[src/rtl/xor3_sweep_ctrl.sv]
// Self-test sequencer for a 3-input XOR gate: sweeps every input vector in
// ascending order, waits SETTLE cycles per vector, samples y and checks it against EXPECT.
module xor3_sweep_ctrl #(
  parameter int                    N_IN   = 3,
  parameter int                    SETTLE = 2,
  parameter logic [2**N_IN-1:0]    EXPECT = 8'b1001_0110
) (
  input  logic            clk,
  input  logic            rst,
  input  logic            start,
  input  logic            gate_y,
  output logic [N_IN-1:0] gate_in,
  output logic            busy,
  output logic            done,
  output logic            pass,
  output logic [N_IN:0]   err_count,
  output logic            fail_valid,
  output logic [N_IN-1:0] first_fail_idx
);
  localparam int EW = N_IN + 1;
  localparam int CW = (SETTLE > 1) ? $clog2(SETTLE) : 1;
  localparam logic [N_IN-1:0] LAST = '1;

  typedef enum logic [1:0] {IDLE, WAIT, SAMPLE} state_t;

  state_t          state;
  logic [CW-1:0]   cnt;
  logic            mismatch;
  logic [EW-1:0]   err_nxt;

  // err_count tops out at 2**N_IN, which EW bits hold without wrapping
  always_comb begin
    mismatch = gate_y ^ EXPECT[gate_in];
    err_nxt  = err_count + EW'(mismatch);
  end

  always_ff @(posedge clk) begin
    if (rst) begin
      state          <= IDLE;
      cnt            <= '0;
      gate_in        <= '0;
      busy           <= 1'b0;
      done           <= 1'b0;
      pass           <= 1'b0;
      err_count      <= '0;
      fail_valid     <= 1'b0;
      first_fail_idx <= '0;
    end else begin
      done <= 1'b0;
      case (state)
        IDLE: begin
          if (start) begin
            state          <= WAIT;
            gate_in        <= '0;
            cnt            <= '0;
            busy           <= 1'b1;
            err_count      <= '0;
            fail_valid     <= 1'b0;
            first_fail_idx <= '0;
            pass           <= 1'b0;
          end
        end
        WAIT: begin
          if (cnt == CW'(SETTLE - 1)) state <= SAMPLE;
          else                        cnt   <= cnt + 1'b1;
        end
        SAMPLE: begin
          err_count <= err_nxt;
          if (mismatch && !fail_valid) begin
            fail_valid     <= 1'b1;
            first_fail_idx <= gate_in;
          end
          if (gate_in != LAST) begin
            gate_in <= gate_in + 1'b1;
            cnt     <= '0;
            state   <= WAIT;
          end else begin
            // last vector stays on gate_in after the sweep
            state <= IDLE;
            busy  <= 1'b0;
            done  <= 1'b1;
            pass  <= (err_nxt == '0);
          end
        end
        default: state <= IDLE;
      endcase
    end
  end
endmodule

[config.mk]
export PLATFORM = asap7
export DESIGN_NAME = xor3_sweep_ctrl
export DESIGN_NICKNAME = d
export VERILOG_FILES = /design/src/rtl/xor3_sweep_ctrl.sv
export SDC_FILE = /design/constraint.sdc
export NUM_CORES = 1
export LEC_CHECK = 0
export ABC_AREA = 1
export ABC_CLOCK_PERIOD_IN_PS = 440
export BUFFER_PORTS_ARGS = -buffer_cell BUFx2_ASAP7_75t_R
export CORE_MARGIN = 1.5
export CORE_UTILIZATION = 35
export CORNER = BC
export CTS_CLUSTER_SIZE = 40
export DETAILED_ROUTE_END_ITERATION = 8
export GPL_TIMING_DRIVEN = 1
export PLACE_DENSITY = 0.65
export SYNTH_ARGS = -nofsm -noshare
export SYNTH_HDL_FRONTEND = slang
export SYNTH_SLANG_ARGS = --single-unit
[constraint.sdc]
# times in ps, capacitances in fF
create_clock -name clk -period 440 [get_ports clk]
set_input_delay 22 -clock clk [delete_from_list [all_inputs] [get_ports clk]]
set_output_delay 22 -clock clk [all_outputs]
set_load 0.5 [all_outputs]
==> results.yml, run 1 <==
clocking:
  clock_sinks: 18
  postCtsSetupBuffers: 0
  clk_pin_slew_ps: 22
  insertion_delay_ps: 32
  root_buffer: "BUFx2"
  numCtsBuffers: 3
  cts.path.max_buffers: 2
  post_cts_resized: 0
  cts_hold_repair.buffers: 0
  cts_tree: "built"
  htree_levels: 1
min_path:
  hold_class: "in -> reg"
routing:
  antenna_left: 0
  vias_per_cell: 5.22
  vias: 930
  routedWlPerCell_microns: 1.31
  routed_wl_microns: 234
  drc: 0
  dr.first_iter.drc_count: 22
  dr.pass1.iters: 2
outcome:
  status: "finished clean"
placed_design:
  hpwl_microns: 191
  routabilityCongestion: 0.505
  portBuffers: 17
  place_inst: 175
sta:
  hold_violations: 0
  finalClockSkew_ps: 2.24
  rsz0062_at_grt: "no"
  worst_pin_slew_ps: 67.2
  drv_slew: 0
  finalSetupViolCount: 0
  fin_crit_sh_pct: 43.3
  relSlewSlack_pct: 79.0
  fmax_mhz: 5250
  layout_min_cycle_time_ps: 190
  fin_setup_tns_ps: 0
logic_synthesis:
  syn_area_per_cell_sq_um: 0.125
  synth-simple-area-share_pct: 26.5
  synth_ff_type: "DFFHQNx1"
  ys_ff_latch: 18
  synth_area_sq_um: 14.5
  syn_nets: 120
  postSynth.asyncResetShare_pct: 0
  ys_top_cells_by_area: "DFFHQNx1 36%, AO21x1 6.6%, XOR2x2 5.5%"
  yosysWarnings: 1
  syn_inst: 116
  synth_xor_area_share_pct: 6.62
  synth_comb_area_leader: "simple AND/OR/NAND/NOR gates"
  synth_top_area_cell: "DFFHQNx1"
  synth_top_area_share_pct: 36.1
  synth-seq-area-share_pct: 36.1
  synth.cells.most_frequent: "18 x DFFHQNx1, 17 x INVx1, 11 x AO21x1"
  synth_compound_area_share_pct: 20.4
  synth_most_common_cell: "DFFHQNx1"
  synth_adder_area_share_pct: 0
  ys_types: 23
global_routing:
  grt_first_pass_wirelength_microns: 409
  grt_pass1_vias: 935
  overflow: 0
  track_usage_pct: 3.55
  grt_max_degree: 13
pwr:
  clock_power_share_pct: 25.1
  p_sw_w: 0.0000306
  swShare_pct: 27.7
  seq_power_share_pct: 59.5
  peakVddDrop_mv: 1.64
  pwr-share-comb_pct: 15.4
  p_per_area_nw_per_um2: 6540
  leakagePower_nw: 10.3
  p_int_w: 0.0000800
setup_path:
  end_kind: "flop"
  critPathKind: "reg -> reg"
  worstPathArrival_ps: 216
  worst-r2r-setup-slack_ps: 250
  rr_worst_depth: 6
  cp_max_fo: 7
  worst-endpoint-required_ps: 465
  cp-startpoint: "state[1]"
  cp-start-kind: "flop"
  reg2reg_from: "state[1]"
finish:
  stdcell_count: 178
  antenna_cells: 0
  nets: 138
  final_util_pct: 42.3
  area_delta_synth_final_pct: 16.3
  drive_gt1_share_pct: 34.8
floorplanning:
  initial_core_util_pct: 36.4
  die_h_microns: 9.44
  placementRows: 23
  dieArea_sq_um: 89.2
  io_pins: 18
  fp.dieW_microns: 9.44
  core_sq_um: 39.9
job:
  cap_violations: 0
-- how the worst min path moves through the flow --
| stage | from | to | slack (ps) | depth (start not counted) |
|---|---|---|---|---|
| 3_3_place_gp | rst | pass | 40 | 2 |
| 6_report | rst | state[0] | 4 | 2 |
| 3_5_place_dp | rst | pass | 40 | 2 |
| 5_1_grt | rst | state[0] | 3 | 2 |
| 4_1_cts | rst | pass | 3 | 2 |
| 2_1_floorplan | rst | state[0] | 38 | 2 |
-- per-layer routing --
| layer | GRT usage (%) | wire [microns] |
|---|---|---|
| M7 | 0 | 0 |
| M6 | 0 | 0 |
| M5 | 1.10 | 5 |
| M4 | 1.56 | 19 |
| M3 | 6.46 | 107 |
| M2 | 8.26 | 103 |
-- worst max-delay path, stage by stage (launching register included) --
cell and delay (ps):
DFFHQNx1 62, INVx4 15, OAI21x1 21, AO21x1 36
AOI22x1 26, OAI21x1 13, NOR2x2 8
-- registers in the layout (all words and copies together), names as in the netlist, named ones only --
signal / count
busy: 1
cnt: 1
done: 1
err_count: 4
fail_valid: 1
first_fail_idx: 3
gate_in: 3
pass: 1
state: 2
-- cells in the final DEF (no fill, tap or decap), drive strengths merged --
master	netlist	routed
DFFHQN	18	18
OAI22	2	2
OAI21	5	5
AND2	10	10
AND3	6	6
XNOR2	1	1
NOR2	12	12
NAND3	2	2
AO21	11	11
BUF	4	20
AOI22	3	3
OA21	1	1
INV	22	22
AOI21	5	5
XOR2	5	5
NAND2	9	9
-- layout make-up --
cell class	instances	area (sq um)
clock buffer	3	0.219
fill	216	23.0
inverter	22	1.08
multi-input combinational	72	7.77
sequential	18	5.25
tap	46	1.34
timing repair buffer	17	1.24
-- power groups by stage --
stage | Combinational, W | Sequential [W] | Clock (W)
2_1_floorplan | 0.0000169 | 0.0000676 | 0
3_3_place_gp | 0.0000172 | 0.0000683 | 0
3_5_place_dp | 0.0000172 | 0.0000683 | 0
4_1_cts | 0.0000172 | 0.0000658 | 0.0000285
5_1_grt | 0.0000182 | 0.0000659 | 0.0000305
6_report | 0.0000171 | 0.0000658 | 0.0000277
-- metrics by stage --
step	hold slack, ps	total power (W)	worst slack (ps)	cell area [sq um]
after detailed placement	40.3	0.0000855	248	16.7
final	3.64	0.000111	250	16.9
after CTS	2.75	0.000112	250	16.9
after global routing	2.63	0.000115	241	16.9
after floorplan	37.6	0.0000845	262	14.5
after global placement	40.3	0.0000855	252	16.7
-- kinds of logic after synthesis --
kind of cell / after synthesis
simple gates: 39
compound gates: 27
buf+inv: 26
flops: 18
xor+xnor: 6
Note: power is estimated with default switching activity, not from simulation.
==> inputs of run 2 (changes only) <==
Settings changed: ABC_AREA 1 to 0, ABC_CLOCK_PERIOD_IN_PS 440 to 180, PLACE_DENSITY 0.65 to 0.66.
Clock period 440 ps to 180 ps, I/O delays scaled along.
==> results.yml, run 2 <==
outcome:
  status: "finished clean"
clocking:
  insertion_delay_ps: 33
  htree_levels: 1
  cts.path.max_buffers: 2
  clock_sinks: 18
  clk_pin_slew_ps: 22
  root_buffer: "BUFx2"
  numCtsBuffers: 3
  cts_tree: "built"
sta:
  timing.final.ws_setup_ps: 16.2
  fmax_mhz: 6110
  hold_violations: 0
  fin_crit_sh_pct: 91.0
  relSlewSlack_pct: 84.6
  finalSetupViolCount: 0
  drv_slew: 0
  fin_setup_tns_ps: 0
  whs_ps: 5.55
  finalClockSkew_ps: 2.10
  rsz0062_at_grt: "no"
  worst_pin_slew_ps: 49.3
  layout_min_cycle_time_ps: 164
finish:
  drive_gt1_share_pct: 42.6
  nets: 142
  fill_cells: 199
  largest_reg_flops: 4
  reg_top3: "err_count: 4 flops, first_fail_idx: 3 flops, gate_in: 3 flops"
  antenna_cells: 0
  final_common_cell: "BUFx2"
  area_delta_synth_final_pct: 21.8
  final_cell_mix: "21 x BUFx2, 19 x INVx1, 18 x DFFHQNx1"
  top_register: "err_count"
routing:
  vias_per_cell: 5.66
  routedWlPerCell_microns: 1.43
  dr.first_iter.drc_count: 25
  routed_wl_microns: 257
  drc: 0
  dr.pass1.iters: 2
  antenna_left: 0
  vias: 1019
setup_path:
  path_cells: "XOR2x2 -> OR4x2 -> XNOR2x1 -> AND3x1 -> OA21x2"
  cp-start-kind: "flop"
  critPathKind: "reg -> reg"
  end_kind: "flop"
  worstPathArrival_ps: 190
  cp_max_fo: 4
  critPathSlowestCell: "DFFHQNx1"
  worst-path-buf-inv: 0
  worst-endpoint-required_ps: 206
  cp_top_family: "simple AND/OR/NAND/NOR gates"
  critPathMaxStageDelay_ps: 44
placed_design:
  routabilityCongestion: 0.475
  pre_cts_slack_ps: 14.1
  hpwl_microns: 206
  portBuffers: 17
global_routing:
  grt_use_m2_pct: 8.27
  m4_usage_pct: 1.63
  grt_first_pass_wirelength_microns: 434
  grt_pass1_vias: 969
  use_m3_pct: 7.20
  grt_max_degree: 11
  track_usage_pct: 3.82
  overflow: 0
  top_usage_layer: "M2"
logic_synthesis:
  synth.cells.most_frequent: "19 x INVx1, 18 x DFFHQNx1, 10 x OA21x2"
  syn_inst: 113
  synth-seq-area-share_pct: 37.6
  ys_types: 27
  synth_ff_type: "DFFHQNx1"
  yosysWarnings: 1
  syn_nets: 117
  synth_area_sq_um: 14.0
  ys_ff_latch: 18
  postSynth.asyncResetShare_pct: 0
  synth_most_common_cell: "INVx1"
  syn_area_per_cell_sq_um: 0.124
  ys_top_cells_by_area: "DFFHQNx1 38%, OA21x2 7.3%, OAI22x1 6.3%"
  synth_top_area_cell: "DFFHQNx1"
  synth_top_area_share_pct: 37.6
floorplanning:
  dieArea_sq_um: 86.8
  placementRows: 22
  core_sq_um: 37.2
  fp.dieW_microns: 9.32
  io_pins: 18
  initial_core_util_pct: 37.5
  die_h_microns: 9.32
pwr:
  p_per_area_nw_per_um2: 15300
  p_total_w: 0.000260
  peakVddDrop_mv: 3.76
  leakagePower_nw: 10.9
min_path:
  hold_class: "in -> reg"
job:
  cap_violations: 0
## run 2: tightest hold or removal path: cells and delay by family
kind / cells / cell delay [ps]
AOI/OAI and AO/OA: 1 / 9
buffers and inverters: 2 / 32
## run 2: layer usage
layer / wire length (microns) / vias up / part of all wire, %
M1: - / 417 / -
M2: 103 / 540 / 40
M3: 119 / 48 / 46
M4: 23 / 14 / 8.9
M5: 11 / 0 / 4.3
M6: 0 / 0 / 0
M7: 0 / - / 0
## run 2: path summary, 6_finish.rpt
kind	from	endpoint	slack [ps]	cells past startpoint
max	flop	pass	16	5
min	rst	err_count[1]	6	3
max reg2reg	flop	pass	16	5
min reg2reg	first_fail_idx[0]	first_fail_idx[0]	48	2
## run 2: final cells by class
type / count / area [sq um] / share of cell area [%]
multi-input cells: 69 / 7.39 / 43.4
clock buffers: 3 / 0.219 / 1.29
repair buffers: 25 / 1.92 / 11.3
inverters: 21 / 0.948 / 5.57
flip-flops and latches: 18 / 5.25 / 30.8
well taps: 44 / 1.28 / 7.54
## run 2: kinds of logic after synthesis
group,after synthesis,share of synthesized area [%]
AO/OA/AOI/OAI,30,24.6
XOR/XNOR,5,5.95
buffers and inverters,26,9.50
flip-flops,18,37.6
AND/OR/NAND/NOR,34,22.3
## run 2: repair_timing
item / in CTS / in global routing
resized for setup: 0 / 0
hold buffers: 1 / 0
setup buffers: 0 / 0
endpoints found under the hold margin: 7 / 0
## run 2: power breakdown
| part | leakage [nW] | switching, W | internal (W) | total [W] |
|---|---|---|---|---|
| combinational | 7.79 | 0.0000184 | 0.0000169 | 0.0000353 |
| clock | 0.130 | 0.0000453 | 0.0000228 | 0.0000681 |
| sequential | 2.96 | 0.00000334 | 0.000153 | 0.000157 |
## run 2: metrics by stage
stage / instance area [sq um] / cells / utilization, %
final: 17.0 / 180 / 45.7
after CTS: 17.0 / 180 / 45.7
after global routing: 17.0 / 180 / 45.7
after global placement: 16.7 / 176 / 44.9
after detailed placement: 16.7 / 176 / 44.9
after floorplan: 14.0 / 113 / -
==> inputs of run 3 (changes only) <==
Settings changed: CELL_PAD_IN_SITES_DETAIL_PLACEMENT set to 1, CELL_PAD_IN_SITES_GLOBAL_PLACEMENT set to 2, GPL_TIMING_DRIVEN 1 to 0, PLACE_DENSITY 0.66 to 0.89.
==> results.yml, run 3 (same netlist as run 2, synthesis figures left out) <==
finish:
  fin_area_sq_um: 16.7
  drive_gt1_share_pct: 41.4
  area_delta_synth_final_pct: 19.6
  fill_cells: 256
  reg_top3: "err_count: 4 flops, first_fail_idx: 3 flops, gate_in: 3 flops"
  multi_input_area_sq_um: 7.39
  final_util_pct: 44.9
  antenna_cells: 0
  nets: 139
  top_register: "err_count"
  final_cell_mix: "24 x BUFx2, 19 x INVx1, 18 x DFFHQNx1"
  final_common_cell: "BUFx2"
  largest_reg_flops: 4
  seq_area_sq_um: 5.25
floorplanning:
  core_sq_um: 37.2
  placementRows: 22
  dieArea_sq_um: 86.8
  fp.dieW_microns: 9.32
  io_pins: 18
  die_h_microns: 9.32
  initial_core_util_pct: 37.5
setup_path:
  worstPathArrival_ps: 195
  reg2reg_from: "state[1]"
  critPathKind: "reg -> reg"
  reg2reg_to: "err_count[1]"
  worst-r2r-setup-slack_ps: 10
  end_kind: "flop"
  cp-start-kind: "flop"
  cp-startpoint: "state[1]"
  worst-endpoint-required_ps: 205
  rr_worst_depth: 5
  cp_max_fo: 10
sta:
  rsz0062_at_grt: "no"
  finalSetupViolCount: 0
  fmax_mhz: 5870
  hold_violations: 0
  finalClockSkew_ps: 2.21
  layout_min_cycle_time_ps: 170
  fin_setup_tns_ps: 0
  fin_crit_sh_pct: 94.7
  relSlewSlack_pct: 85.6
  worst_pin_slew_ps: 46.1
  drv_slew: 0
global_routing:
  overflow: 0
  grt_max_degree: 11
  grt_pass1_vias: 985
  track_usage_pct: 4.03
  grt_first_pass_wirelength_microns: 462
clocking:
  postCtsSetupBuffers: 0
  numCtsBuffers: 3
  clock_sinks: 18
  cts_tree: "built"
  insertion_delay_ps: 33
  cts.path.max_buffers: 2
  htree_levels: 1
  clk_pin_slew_ps: 22
  root_buffer: "BUFx2"
min_path:
  hold_class: "in -> reg"
  whs_endpoint: "err_count[1]"
  whs_path_depth: 3
  worstHoldStart: "rst"
outcome:
  status: "finished clean"
placed_design:
  portBuffers: 16
  placed_area_sq_um: 16.4
  hpwl_microns: 208
  routabilityCongestion: 0.480
routing:
  dr.pass1.iters: 2
  drc: 0
  dr.first_iter.drc_count: 12
  antenna_left: 0
  routedWlPerCell_microns: 1.51
  vias: 964
  routed_wl_microns: 267
  vias_per_cell: 5.45
pwr:
  peakVddDrop_mv: 3.08
  p_per_area_nw_per_um2: 15600
  leakagePower_nw: 10.3
job:
  cap_violations: 0
run 3: cell types whose count changed in the layout (fill, tap and decap cells not counted), sizes merged:
| cell | change |
|---|---|
| BUF | -3 |
run 3: worst max path at each step:
stage / end / slack, ps / depth (start not counted)
global placement: pass / 11 / 6
global route: err_count[1] / 2 / 6
CTS: err_count[1] / 10 / 6
floorplan: pass / 17 / 5
detailed placement: pass / 9 / 6
finish: err_count[1] / 10 / 5
run 3: repair_timing:
action                                 in CTS  in global routing
setup endpoints to repair                   0                  0
gates resized for setup                     0                  0
endpoints found under the hold margin       7                  0
hold buffers                                1                  0
run 3: cell type report:
class	instances	share of cell area (%)
buffer	5	2.27
tap	44	7.68
inverter	21	5.67
multi-input combinational	69	44.2
sequential	18	31.4
timing repair buffer	17	7.42
clock buffer	3	1.31
run 3: critical path, cell delays in order (launching register included):
cell      delay [ps]
DFFHQNx1          53
INVx2             20
NAND2x1           13
BUFx2             28
OR4x2             35
AOI21x1            9
run 3: where the power goes:
| group | total, W | switching [W] | internal, W |
|---|---|---|---|
| sequential | 0.000155 | 0.00000205 | 0.000153 |
| clock | 0.0000689 | 0.0000461 | 0.0000229 |
| combinational | 0.0000361 | 0.0000196 | 0.0000165 |
run 3: routing by layer:
metal,vias up,wire length (microns),global-route usage [%]
M7,-,0,0
M4,12,16,1.77
M6,0,0,0
M5,0,8,1.06
M1,412,-,-
M3,32,133,8.23
M2,508,108,8.49
run 3: metrics by stage:
stage / setup slack [ps] / hold WS [ps] / total power [W] / cells
2_1_floorplan: 17.4 / 26.8 / 0.000191 / 113
3_3_place_gp: 10.6 / 30.7 / 0.000197 / 173
3_5_place_dp: 9.11 / 31.2 / 0.000197 / 173
4_1_cts: 10.2 / 4.50 / 0.000262 / 177
5_1_grt: 1.88 / 5.13 / 0.000268 / 177
6_report: 9.59 / 5.06 / 0.000260 / 177
